--- src/rtl/wb_stage.sv ---
// wb_stage: parametrised write-back stage between the MEM stage and the
// register-file write port.
//
// Picks one of NSRC result sources, aligns and extends load data, flags
// misaligned loads, and holds results in a 2-entry skid buffer. The buffer
// drains into the register file unless the register file stalls.
//
// Ports:
//   clk, rst       clock (rising edge), synchronous active-high reset
//   in_valid       MEM stage offers a result
//   in_ready       stage can accept this cycle (registered count only)
//   in_src         NSRC packed sources, source k at [k*DATA_W +: DATA_W]
//   in_sel         source select
//   in_ldmode      0 word, 1 byte s, 2 byte u, 3 half s, 4 half u, 5-7 word
//   in_boff        byte offset of the load address
//   in_we          instruction writes a register
//   in_waddr       destination register
//   wb_stall       register file cannot take a write this cycle
//   wb_we          register-file write enable
//   wb_addr        register-file write address (0 when empty)
//   wb_data        register-file write data (0 when empty)
//   wb_busy        buffer holds at least one entry
//   err_cnt        saturating count of misaligned loads
module wb_stage #(
  parameter int DATA_W   = 32,
  parameter int ADDR_W   = 5,
  parameter int NSRC     = 4,
  parameter int SEL_W    = 2,
  parameter int LOAD_SRC = 1,
  parameter int FLAG_SRC = 2
) (
  input  logic                     clk,
  input  logic                     rst,
  input  logic                     in_valid,
  output logic                     in_ready,
  input  logic [NSRC*DATA_W-1:0]   in_src,
  input  logic [SEL_W-1:0]         in_sel,
  input  logic [2:0]               in_ldmode,
  input  logic [1:0]               in_boff,
  input  logic                     in_we,
  input  logic [ADDR_W-1:0]        in_waddr,
  input  logic                     wb_stall,
  output logic                     wb_we,
  output logic [ADDR_W-1:0]        wb_addr,
  output logic [DATA_W-1:0]        wb_data,
  output logic                     wb_busy,
  output logic [7:0]               err_cnt
);

  typedef struct packed {
    logic              we;
    logic              err;
    logic [ADDR_W-1:0] addr;
    logic [DATA_W-1:0] data;
  } entry_t;

  // ent0 is always the head; ent1 is only meaningful when count==2.
  entry_t     ent0;
  entry_t     ent1;
  entry_t     new_ent;
  logic [1:0] count;

  logic              sel_hit;
  logic              is_load;
  logic              is_flag;
  logic [DATA_W-1:0] src_word;
  logic [7:0]        ld_byte;
  logic [15:0]       ld_half;
  logic              half_mode;
  logic              word_mode;
  logic              mis_err;
  logic              push;
  logic              pop;

  // Source selection; a select beyond NSRC leaves sel_hit low and data 0.
  always_comb begin
    src_word = '0;
    sel_hit  = 1'b0;
    for (int k = 0; k < NSRC; k++) begin
      if (in_sel == SEL_W'(k)) begin
        src_word = in_src[k*DATA_W +: DATA_W];
        sel_hit  = 1'b1;
      end
    end
  end

  assign is_load = sel_hit && (in_sel == SEL_W'(LOAD_SRC));
  assign is_flag = sel_hit && (in_sel == SEL_W'(FLAG_SRC));

  always_comb begin
    ld_byte = src_word[7:0];
    case (in_boff)
      2'd0:    ld_byte = src_word[7:0];
      2'd1:    ld_byte = src_word[15:8];
      2'd2:    ld_byte = src_word[23:16];
      default: ld_byte = src_word[31:24];
    endcase
  end

  assign ld_half   = in_boff[1] ? src_word[31:16] : src_word[15:0];
  assign half_mode = (in_ldmode == 3'd3) || (in_ldmode == 3'd4);
  // Modes 0 and 5-7 all behave as a full word load.
  assign word_mode = (in_ldmode == 3'd0) || (in_ldmode > 3'd4);

  // Misalignment only matters for loads that would write a register.
  assign mis_err = is_load && in_we &&
                   ((half_mode && in_boff[0]) || (word_mode && (in_boff != 2'd0)));

  // Result formation, done at push time and stored in the entry.
  always_comb begin
    new_ent      = '0;
    new_ent.we   = in_we;
    new_ent.err  = mis_err;
    new_ent.addr = in_waddr;
    if (!sel_hit) begin
      new_ent.data = '0;
    end else if (is_flag) begin
      new_ent.data = {{(DATA_W-1){1'b0}}, src_word[0]};
    end else if (is_load) begin
      case (in_ldmode)
        3'd1:    new_ent.data = {{(DATA_W-8){ld_byte[7]}}, ld_byte};
        3'd2:    new_ent.data = {{(DATA_W-8){1'b0}}, ld_byte};
        3'd3:    new_ent.data = {{(DATA_W-16){ld_half[15]}}, ld_half};
        3'd4:    new_ent.data = {{(DATA_W-16){1'b0}}, ld_half};
        default: new_ent.data = src_word;
      endcase
    end else begin
      new_ent.data = src_word;
    end
  end

  assign in_ready = (count < 2'd2);
  assign wb_busy  = (count != 2'd0);
  assign push     = in_valid && in_ready;
  assign pop      = wb_busy && !wb_stall;

  assign wb_addr = wb_busy ? ent0.addr : '0;
  assign wb_data = wb_busy ? ent0.data : '0;
  // The reset term keeps a write from escaping while the buffer is flushed.
  assign wb_we   = wb_busy && ent0.we && !ent0.err && (ent0.addr != '0) &&
                   !wb_stall && !rst;

  // Buffer update. A simultaneous push and pop can only happen at count==1
  // (push needs count<2, pop needs count>0), so the new entry becomes head.
  always_ff @(posedge clk) begin
    if (rst) begin
      count   <= 2'd0;
      ent0    <= '0;
      ent1    <= '0;
      err_cnt <= 8'd0;
    end else begin
      if (push && pop) begin
        ent0 <= new_ent;
      end else if (push) begin
        if (count == 2'd0) begin
          ent0 <= new_ent;
        end else begin
          ent1 <= new_ent;
        end
        count <= count + 2'd1;
      end else if (pop) begin
        ent0  <= ent1;
        ent1  <= '0;
        count <= count - 2'd1;
      end
      if (push && mis_err && (err_cnt != 8'hFF)) begin
        err_cnt <= err_cnt + 8'd1;
      end
    end
  end

endmodule

--- config.mk ---
export PLATFORM = ihp-sg13g2
export DESIGN_NAME = wb_stage
export DESIGN_NICKNAME = d
export VERILOG_FILES = /design/src/rtl/wb_stage.sv
export SDC_FILE = /design/constraint.sdc
export NUM_CORES = 1
export LEC_CHECK = 0
export CAP_MARGIN = 20
export CORE_UTILIZATION = 60
export CTS_CLUSTER_DIAMETER = 200
export DETAILED_ROUTE_END_ITERATION = 16
export DONT_BUFFER_PORTS = 1
export PLACE_DENSITY = 0.78
export SYNTH_ARGS = -nofsm -noshare
export SYNTH_HDL_FRONTEND = slang
export SYNTH_SLANG_ARGS = --single-unit
--- constraint.sdc ---
create_clock -name clk -period 1.5 [get_ports clk]
set_input_delay 0.075 -clock clk [delete_from_list [all_inputs] [get_ports clk]]
set_output_delay 0.075 -clock clk [all_outputs]
set_load 0.02 [all_outputs]
--- ihp-sg13g2_excerpts/config.mk ---
# Some lines of ihp-sg13g2/config.mk
# A value set with ?= is a default, which the design's own settings replace.
export DONT_USE_CELLS += \
sg13g2_lgcp_1 \
sg13g2_sighold \
sg13g2_slgcp_1 \
sg13g2_dfrbp_2
export CORE_MARGIN ?= 17.5
export PLACE_DENSITY ?= 0.65
export MIN_ROUTING_LAYER    ?= Metal2
export MAX_ROUTING_LAYER    ?= Metal5
--- ihp-sg13g2_excerpts/tech.lef ---
# Some lines of ihp-sg13g2/lef/sg13g2_tech.lef
LAYER Metal1
  TYPE ROUTING ;
  DIRECTION HORIZONTAL ;
  PITCH 0.42 ;
  WIDTH 0.16 ;
END Metal1
LAYER Metal2
  TYPE ROUTING ;
  DIRECTION VERTICAL ;
  PITCH 0.48 ;
  WIDTH 0.20 ;
END Metal2
LAYER Metal3
  TYPE ROUTING ;
  DIRECTION HORIZONTAL ;
  PITCH 0.42 ;
  WIDTH 0.20 ;
END Metal3
LAYER Metal4
  TYPE ROUTING ;
  DIRECTION VERTICAL ;
  PITCH 0.48 ;
  WIDTH 0.20 ;
END Metal4
LAYER Metal5
  TYPE ROUTING ;
  DIRECTION HORIZONTAL ;
  PITCH 0.42 ;
  WIDTH 0.20 ;
END Metal5
# Some lines of ihp-sg13g2/lef/sg13g2_stdcell.lef
SITE CoreSite
  CLASS CORE ;
  SIZE 0.48 BY 3.78 ;
END CoreSite
--- ihp-sg13g2_excerpts/setRC.tcl ---
# Some lines of ihp-sg13g2/setRC.tcl
# Resistance in kohm and capacitance in pF, per um of wire. Final timing uses extracted values instead.
set_layer_rc -layer Metal2 -resistance 2.53519E-03 -capacitance 1.69121E-04
set_layer_rc -layer Metal3 -resistance 1.54329E-03 -capacitance 1.82832E-04
set_layer_rc -layer Metal4 -resistance 6.31424E-04 -capacitance 1.66454E-04
set_layer_rc -layer Metal5 -resistance 6.84051E-04 -capacitance 8.57431E-05
set_wire_rc -signal -resistance 2.07259E-03 -capacitance 1.73072E-04
set_wire_rc -clock -resistance 2.48603E-03 -capacitance 1.44812E-04
--- ihp-sg13g2_excerpts/cells.lib ---
/* Parts of the Liberty data used for synthesis and timing (excerpt, values as in the source).
   Cells: for some kinds of gate, the type with the most total area after synthesis. It also covers
   part of the worst setup path after layout. Some of that path's arcs have their delay table, with
   only the index points near the path's slews and loads. Of an arc's conditions, only those that
   set its delay on the path are kept. Other cells, attributes and tables are omitted. */
/* ihp-sg13g2/lib/sg13g2_stdcell_typ_1p20V_25C.lib */
library (sg13g2_stdcell_typ_1p20V_25C) {
  delay_model : table_lookup;
  capacitive_load_unit (1,pf);
  leakage_power_unit : "1pW";
  time_unit : "1ns";
  voltage_unit : "1V";
  nom_temperature : 25;
  nom_voltage : 1.2;
  operating_conditions (sg13g2_stdcell_typ_1p20V_25C) {
    process : 1;
    temperature : 25;
    voltage : 1.2;
  }
  lu_table_template (TIMING_DELAY_7x7ds1) {
    variable_1 : input_net_transition;
    variable_2 : total_output_net_capacitance;
  }
  cell (sg13g2_a22oi_1) {
    area : 10.8486;
    pin (Y) {
      direction : "output";
      function : "!((A1*A2)+(B1*B2))";
      max_capacitance : 0.3;
      timing () {
        related_pin : "B2";
        timing_sense : negative_unate;
        timing_type : combinational;
        when : "(A1 * !A2)";
        cell_rise (TIMING_DELAY_7x7ds1) {
          index_1 ("0.0186, 0.0966");
          index_2 ("0.001, 0.0234");
          values ( \
            "0.0488768, 0.181292", \
            "0.0767183, 0.216653" \
          );
        }
      }
    }
    pin (A1) {
      direction : "input";
      capacitance : 0.00310361;
    }
    pin (A2) {
      direction : "input";
      capacitance : 0.00309569;
    }
    pin (B1) {
      direction : "input";
      capacitance : 0.00303787;
    }
    pin (B2) {
      direction : "input";
      capacitance : 0.00301539;
    }
  }
  cell (sg13g2_and2_1) {
    area : 9.072;
    pin (X) {
      direction : "output";
      function : "(A*B)";
      max_capacitance : 0.3;
      timing () {
        related_pin : "B";
        timing_sense : positive_unate;
        timing_type : combinational;
        cell_rise (TIMING_DELAY_7x7ds1) {
          index_1 ("0.0186, 0.0966");
          index_2 ("0.0234, 0.039");
          values ( \
            "0.139707, 0.183297", \
            "0.171414, 0.21506" \
          );
        }
      }
    }
    pin (A) {
      direction : "input";
      capacitance : 0.00254256;
    }
    pin (B) {
      direction : "input";
      capacitance : 0.00253612;
    }
  }
  cell (sg13g2_buf_1) {
    area : 7.2576;
    pin (X) {
      direction : "output";
      function : "A";
      max_capacitance : 0.3;
      timing () {
        related_pin : "A";
        timing_sense : positive_unate;
        timing_type : combinational;
        cell_rise (TIMING_DELAY_7x7ds1) {
          index_1 ("0.0186, 0.0966, 0.174");
          index_2 ("0.001, 0.0234, 0.039, 0.0648");
          values ( \
            "0.0497009, 0.115315, 0.158891, 0.230819", \
            "0.0829743, 0.149228, 0.192875, 0.26469", \
            "0.103788, 0.170779, 0.214343, 0.286279" \
          );
        }
      }
    }
    pin (A) {
      direction : "input";
      capacitance : 0.00226339;
    }
  }
  cell (sg13g2_dfrbpq_1) {
    area : 48.9888;
    cell_leakage_power : 510.516;
    pin (Q) {
      direction : "output";
      function : "IQ";
      max_capacitance : 0.3;
      timing () {
        related_pin : "CLK";
        timing_sense : non_unate;
        timing_type : rising_edge;
        cell_rise (TIMING_DELAY_7x7ds1) {
          index_1 ("0.0186, 0.0966, 0.174");
          index_2 ("0.0234, 0.039, 0.0648");
          values ( \
            "0.221556, 0.264872, 0.336742", \
            "0.259702, 0.303134, 0.374646", \
            "0.28525, 0.328671, 0.400172" \
          );
        }
      }
    }
    pin (CLK) {
      direction : "input";
      capacitance : 0.00276968;
    }
    pin (D) {
      direction : "input";
      capacitance : 0.00141962;
    }
    pin (RESET_B) {
      direction : "input";
      capacitance : 0.00508666;
    }
    ff (IQ,IQN) {
      clear : "RESET_B'";
      clocked_on : "CLK";
      next_state : "D";
    }
  }
  cell (sg13g2_mux4_1) {
    area : 38.1024;
    cell_leakage_power : 464.975;
    pin (X) {
      direction : "output";
      function : "(A0*(!S0*!S1))+(A1*(S0*!S1))+(A2*(!S0*S1))+(A3*(S0*S1))";
      max_capacitance : 0.3;
    }
    pin (A0) {
      direction : "input";
      capacitance : 0.0027824;
    }
    pin (A1) {
      direction : "input";
      capacitance : 0.00275974;
    }
    pin (A2) {
      direction : "input";
      capacitance : 0.00278105;
    }
    pin (A3) {
      direction : "input";
      capacitance : 0.00284281;
    }
    pin (S0) {
      direction : "input";
      capacitance : 0.00824878;
    }
    pin (S1) {
      direction : "input";
      capacitance : 0.00501805;
    }
  }
  cell (sg13g2_nand2_1) {
    area : 7.2576;
    pin (Y) {
      direction : "output";
      function : "!(A*B)";
      max_capacitance : 0.3;
      timing () {
        related_pin : "B";
        timing_sense : negative_unate;
        timing_type : combinational;
        cell_fall (TIMING_DELAY_7x7ds1) {
          index_1 ("0.0966, 0.174");
          index_2 ("0.001, 0.0234, 0.039");
          values ( \
            "0.0596944, 0.16506, 0.229528", \
            "0.0739712, 0.196359, 0.264002" \
          );
        }
      }
    }
    pin (A) {
      direction : "input";
      capacitance : 0.00288593;
    }
    pin (B) {
      direction : "input";
      capacitance : 0.00297812;
    }
  }
  cell (sg13g2_nand2b_2) {
    area : 14.5152;
    pin (Y) {
      direction : "output";
      function : "!(!A_N*B)";
      max_capacitance : 0.6;
      timing () {
        related_pin : "A_N";
        timing_sense : positive_unate;
        timing_type : combinational;
        cell_rise (TIMING_DELAY_7x7ds1) {
          index_1 ("0.0966, 0.174");
          index_2 ("0.001, 0.0468");
          values ( \
            "0.107314, 0.176272", \
            "0.133942, 0.204032" \
          );
        }
      }
    }
    pin (A_N) {
      direction : "input";
      capacitance : 0.00219968;
    }
    pin (B) {
      direction : "input";
      capacitance : 0.00561566;
    }
  }
  cell (sg13g2_o21ai_1) {
    area : 9.072;
    cell_leakage_power : 126.64;
    pin (Y) {
      direction : "output";
      function : "!((A1+A2)*B1)";
      max_capacitance : 0.3;
      timing () {
        related_pin : "A2";
        timing_sense : negative_unate;
        timing_type : combinational;
        cell_fall (TIMING_DELAY_7x7ds1) {
          index_1 ("0.0186, 0.0966, 0.174");
          index_2 ("0.001, 0.0234");
          values ( \
            "0.0393224, 0.133673", \
            "0.0625656, 0.168741", \
            "0.0752713, 0.197652" \
          );
        }
      }
    }
    pin (A1) {
      direction : "input";
      capacitance : 0.00337155;
    }
    pin (A2) {
      direction : "input";
      capacitance : 0.0033406;
    }
    pin (B1) {
      direction : "input";
      capacitance : 0.00320963;
    }
  }
}
After elaboration in Yosys (flattened, before gate mapping)
Index checks and enable logic that the tools add are counted.
{"block": "op_classes", "n_addsub": 3, "order_cmp": 2, "n_eq_ne": 12, "n_mux": 25, "bitwise_logic": 1, "n_reduce_logical": 34}
{"cell": "two-way mux 39 bit", "count": 7}
{"cell": "two-way mux 32 bit", "count": 8}
{"cell": "one-hot mux 32 bit (4 select lines)", "count": 1}
{"cell": "one-hot mux 8 bit (3 select lines)", "count": 1}
{"cell": "logical AND 1 bit", "count": 16}
{"cell": "two-way mux 16 bit", "count": 1}
{"cell": "adder 8 x 1 -> 8 bit, second input constant", "count": 1}
{"cell": "inequality test 8 bit, second input constant", "count": 1}
{"cell": "== test 2 bit, second input constant", "count": 3}
{"cell": "== test 3 x 2 -> 1 bit, second input constant", "count": 2}
{"cell": "zero test 2 bit", "count": 3}
{"cell": "nonzero test 2 bit", "count": 3}
{"cell": "two-way mux 5 bit", "count": 1}
{"cell": "nonzero test 5 bit", "count": 1}
{"cell": "== test 2 x 1 -> 1 bit, second input constant", "count": 2}
{"cell": "two-way mux 1 bit", "count": 4}
{"cell": "two-way mux 2 bit", "count": 2}
{"cell": "AND reduction 2 bit", "count": 2}
{"cell": "== test 3 x 1 -> 1 bit, second input constant", "count": 1}
{"cell": "== test 3 bit, second input constant", "count": 1}
{"cell": "greater-than comparator 3 bit, second input constant", "count": 1}
{"cell": "zero test 1 bit", "count": 3}
{"cell": "zero test 3 bit", "count": 1}
{"cell": "logical OR 1 bit", "count": 3}
{"cell": "other kinds (8)", "count": 8}
{"block": "word_totals", "regBits": 88, "input_bits": 145, "output_inout_bits": 48}

Longest topological paths before layout
{"block": "depth", "word_depth": 13, "mapped_depth": 11, "ltp_nobuf": 6}

Worst setup path before layout
Ideal clock, no wire load.
{"block": "synth_path", "path_type": "register to register", "startpoint": "register count[1]", "endpoint": "register ent1[21] (netlist name)", "setup_time_ns": 0.118, "t_arrival_ns": 1.166, "required_time_ns": 1.382, "setup_slack_ns": 0.215, "stages_incl_launch_ff": 11, "path_cell_list": "dfrbpq_1 > buf_4 > nand2b_1 > buf_4 > o21ai_1 > a22oi_1 > buf_4 > nor4_2 > buf_8 > a22oi_1 > nand2_1"}
{"block": "synth_via", "elab_chain_cells": 5}
{"element": "start: declaration", "line": "61", "rtl": "logic [1:0] count;"}
{"element": "start signal: assignment", "line": "160", "rtl": "count <= count + 2'd1;"}
{"element": "start signal: assignment", "line": "164", "rtl": "count <= count - 2'd1;"}
{"element": "branches (longest 5 deep; another with less-than comparator 2 bit)"}
{"element": "end signal: assignment", "line": "158", "rtl": "ent1 <= new_ent;"}
{"element": "end: declaration", "line": "59", "rtl": "entry_t ent1;"}
Parallel ways; which one is timed is not known.
A chain may end at the register's enable or synchronous reset.

Final worst setup path
{"block": "layout_path", "startpoint": "register count[1]", "endpoint": "register ent1[6] (netlist name)"}
The elaborated chain is that of the path after synthesis.

The excerpt's cells in the synthesized netlist
{"cell_type": "dfrbpq_1", "count": 88, "area_um2": 4311.0}
{"cell_type": "mux4_1", "count": 33, "area_um2": 1257.4}
{"cell_type": "o21ai_1", "count": 96, "area_um2": 870.9}
{"cell_type": "nand2_1", "count": 70, "area_um2": 508.0}
{"cell_type": "a22oi_1", "count": 33, "area_um2": 358.0}
{"cell_type": "buf_1", "count": 39, "area_um2": 283.0}
{"cell_type": "and2_1", "count": 28, "area_um2": 254.0}
{"cell_type": "types not in the excerpt (26)", "count": 314, "area_um2": 3236.9}
{"cell_type": "all cells", "count": 701, "area_um2": 11079.3}

Worst setup path after layout, arc by arc
Loads are pin plus wire capacitance. Wire resistance can move a delay away from a plain table lookup.
{"block": "layout_path_start", "path_type": "register to register", "launch_clock_arrival_ns": 0.3360}
{"cell_type": "dfrbpq_1", "arc": "CLK->Q", "edge_in_out": "rise->rise", "wire_delay_in_ns": 0.0000, "input_slew_ns": 0.0355, "fanout": 7, "load_pF": 0.0303, "cell_delay_ns": 0.2488, "t_out_ns": 0.5849}
{"cell_type": "nand2b_2", "arc": "A_N->Y", "edge_in_out": "rise->rise", "wire_delay_in_ns": 0.0002, "input_slew_ns": 0.1284, "fanout": 5, "load_pF": 0.0269, "cell_delay_ns": 0.1573, "t_out_ns": 0.7424}
{"cell_type": "o21ai_1", "arc": "A2->Y", "edge_in_out": "rise->fall", "wire_delay_in_ns": 0.0002, "input_slew_ns": 0.0712, "fanout": 1, "load_pF": 0.0048, "cell_delay_ns": 0.0725, "t_out_ns": 0.8151}
{"cell_type": "a22oi_1", "arc": "B2->Y", "edge_in_out": "fall->rise", "wire_delay_in_ns": 0.0001, "input_slew_ns": 0.0486, "fanout": 2, "load_pF": 0.0070, "cell_delay_ns": 0.0960, "t_out_ns": 0.9111}
{"cell_type": "buf_1", "arc": "A->X", "edge_in_out": "rise->rise", "wire_delay_in_ns": 0.0001, "input_slew_ns": 0.1042, "fanout": 4, "load_pF": 0.0185, "cell_delay_ns": 0.1366, "t_out_ns": 1.0478}
{"cell_type": "and2_1", "arc": "B->X", "edge_in_out": "rise->rise", "wire_delay_in_ns": 0.0003, "input_slew_ns": 0.0837, "fanout": 6, "load_pF": 0.0361, "cell_delay_ns": 0.2014, "t_out_ns": 1.2494}
{"cell_type": "buf_1", "arc": "A->X", "edge_in_out": "rise->rise", "wire_delay_in_ns": 0.0002, "input_slew_ns": 0.1542, "fanout": 7, "load_pF": 0.0345, "cell_delay_ns": 0.1961, "t_out_ns": 1.4458}
{"cell_type": "nand2_1", "arc": "B->Y", "edge_in_out": "rise->fall", "wire_delay_in_ns": 0.0004, "input_slew_ns": 0.1467, "fanout": 1, "load_pF": 0.0071, "cell_delay_ns": 0.1008, "t_out_ns": 1.5469}
{"cell_type": "o21ai_1", "arc": "B1->Y", "edge_in_out": "fall->rise", "wire_delay_in_ns": 0.0001, "input_slew_ns": 0.0642, "fanout": 1, "load_pF": 0.0046, "cell_delay_ns": 0.0545, "t_out_ns": 1.6015}
{"block": "layout_capture", "t_arrival_ns": 1.6015, "required_time_ns": 1.6989, "setup_slack_ns": 0.0973}

==> results.yml <==
logic_synthesis:
  synth_cell_types: 33
  yosys.area.top_type_share_pct: 38.9
  yosys.area_share.simple_pct: 17.9
  yosysWarnings: 1
  ys_top_cells_by_area: "dfrbpq_1 39%, mux4_1 11%, o21ai_1 7.9%"
  synthXorXnorAreaFrac_pct: 0.786
  post-synth-top-area-cell: "dfrbpq_1"
  synth.area.mux_share_pct: 13.6
  yosysSeqAreaShare_pct: 38.9
  avgSynthCellArea_um2: 15.8
  synth_comb_area_leader: "compound AO/OA/AOI/OAI gates"
  ys_ff_latch: 88
  syn-cell-area_mm2: 0.0111
  synth_compound_area_share_pct: 22.0
  synth_ff_type: "dfrbpq_1"
  synthCells: 701
finish:
  final_cells: 834
  area_growth_pct: 11.6
  num-nets-final: 973
  antenna_cells: 0
  fill_cells: 850
  drive_above_1_share_pct: 5.52
power:
  leakage_uw: 0.414
  ir_drop_mv: 9.93
  power_density_mw_per_mm2: 461
global_routing:
  overflow: 0
  grt_pass1_vias: 5781
  antenna_found_initial: 0
  grt_pass1_wl_um: 41000
  grt_busiest_layer: "Metal2"
  use_metal4_pct: 0.125
  metal2_usage_pct: 30.8
  grt_max_degree: 48
  use_metal3_pct: 20.0
  grtUsageTotal_pct: 12.5
route:
  dr.pass1.iters: 4
  drtIter0Drc: 385
  finalWirelength_um: 27000
  drc_errors: 0
  postRouteAntennaNets: 0
  wl_per_cell_um: 32.3
  viasPerCell: 6.84
  num_vias: 5703
timing:
  clock.fmax_ghz: 0.713
  worst_hold_slack_ps: 31.4
  slew_violations: 0
  worst_pin_slew_ps: 417
  timing.final.crit_share_pct: 93.5
  max_slew_margin_pct: 83.4
  setup_viol: 0
  drv_fanout: 1
  rsz0062_at_grt: "no"
  worst_slack_ps: 97.3
  timing.final.hold_violations: 0
  fin_skew_ps: 3.19
  setup_tns_ps: 0
  period_needed_ps: 1400
worst_setup_path:
  cp-start-kind: "flip-flop"
  critPathKind: "reg2reg"
  worstPathRequired_ps: 1700
  critPathArrivalTime_ps: 1600
  critPathMaxFanout: 7
  end_kind: "flip-flop"
run:
  max_cap_viol_count: 0
cts:
  clock_path_buffers: 2
  clk_pin_slew_ps: 40
  cts_made_buffers: 17
  cts.sinks: 88
  cts_tree: "done"
  cts_root_buffer: "buf_4"
  insertion_delay_ps: 340
  cts_max_level: 4
floorplanning:
  tap_cells: 0
  start_util_pct: 61.9
  die-area_mm2: 0.0292
  die_h_um: 171
  die_w_um: 171
  io-pin-count: 193
  coreArea_mm2: 0.0179
  row_count: 35
placed_design:
  portBuffers: 0
  dp_hpwl_um: 21400
  place_ws_ps: 66.3
  gp_congestion: 0.663
  dp.cells: 789
outcome:
  outcome: "complete, but fails checks"
  violations: "max-fanout violations"
worst_hold_path:
  hold_path.class: "in2reg"
[metrics by stage]
stage	instance area (um^2)	util (%)	total power [uW]
after floorplan	11700	-	4080
after global placement	11600	64.9	4200
after detailed placement	11600	64.9	4220
after CTS	12300	68.4	5690
after global routing	12400	69.1	5910
final	12400	69.1	5710
[worst max-delay path, cell delays in order (launching register included)]
cell and delay (ps):
dfrbpq_1 250, nand2b_2 160, o21ai_1 70, a22oi_1 100, buf_1 140, and2_1 200
buf_1 200, nand2_1 100, o21ai_1 50
[path summary, 6_finish.rpt]
path / start / to / slack [ps] / cells past startpoint
setup / recovery: count[1] / ent1[6] / 100 / 8
hold / removal: in_sel[0] / ent1[9] / 30 / 4
setup reg to reg: count[1] / ent1[6] / 100 / 8
hold reg to reg: ent1[4] / ent1[4] / 290 / 2
[cell families (layout without fill, tap and decap cells)]
kind of cell    Yosys count  after routing
other cells               1             88
simple gates            229            229
buf+inv                  88            134
mux                      47             47
compound gates          242            242
flops                    88             88
xor+xnor                  6              6
[routing by layer]
| layer | wire (um) | up-vias | part of all wire, % |
|---|---|---|---|
| Metal1 | - | 2804 | - |
| Metal2 | 13500 | 2690 | 50 |
| Metal3 | 12300 | 207 | 45 |
| Metal4 | 1210 | 2 | 4.5 |
| Metal5 | 2 | - | 0.0074 |
[layout make-up]
type | count | area [um^2] | share of cell area (%)
multi-input combinational | 524 | 6050 | 48.9
sequential | 88 | 4310 | 34.8
timing repair buffer | 91 | 838 | 6.78
tie | 88 | 639 | 5.16
clock buffer | 17 | 392 | 3.17
inverter | 18 | 99.8 | 0.807
clock inverter | 8 | 43.5 | 0.352
[registers in the layout, indices dropped and copies added (netlist names)]
signal and count:
ent0 39, err_cnt 8, count 2, ent1 39
[repair_timing]
item                                   CTS  global route
resized for setup                        4            15
setup buffers                            0             3
setup endpoints to repair               15            40
endpoints found under the hold margin   40             0
pin swaps                                0             2
hold buffers                            11             0
[power breakdown]
part	internal [uW]	switching, uW	total [uW]
Sequential	3330	49.2	3380
Combinational	385	494	879
Clock	821	625	1450
Total	4540	1170	5710
[placed cells by master (no fill, tap or decap), types with 15 or more instances in the layout]
cell type  Yosys  final
o21ai_1       96     96
dfrbpq_1      88     88
tiehi          1     88
a21oi_1       74     73
nand2_1       70     69
buf_1         39     62
nor2b_1       43     39
a22oi_1       33     33
mux4_1        33     33
and2_1        28     28
inv_1         17     25
a221oi_1      22     22
nor2_1        20     19
buf_8          2     18
nand3_1       17     17
a21o_1        17     17
nand2b_1      16     15
[cell usage after synthesis (3+ instances only)]
cell type	n
a221oi_1	22
buf_1	39
a21oi_1	74
a22oi_1	33
buf_2	19
inv_1	17
and4_1	3
nand3_1	17
mux2_1	14
nor2_1	20
or3_1	3
mux4_1	33
nand2b_1	16
buf_4	10
a21o_1	17
nor4_1	4
nand4_1	3
or2_1	10
nor2b_1	43
nand2_1	70
and2_1	28
o21ai_1	96
xor2_1	5
nor3_1	7
dfrbpq_1	88
No activity file was read; power rests on OpenSTA's default activity.
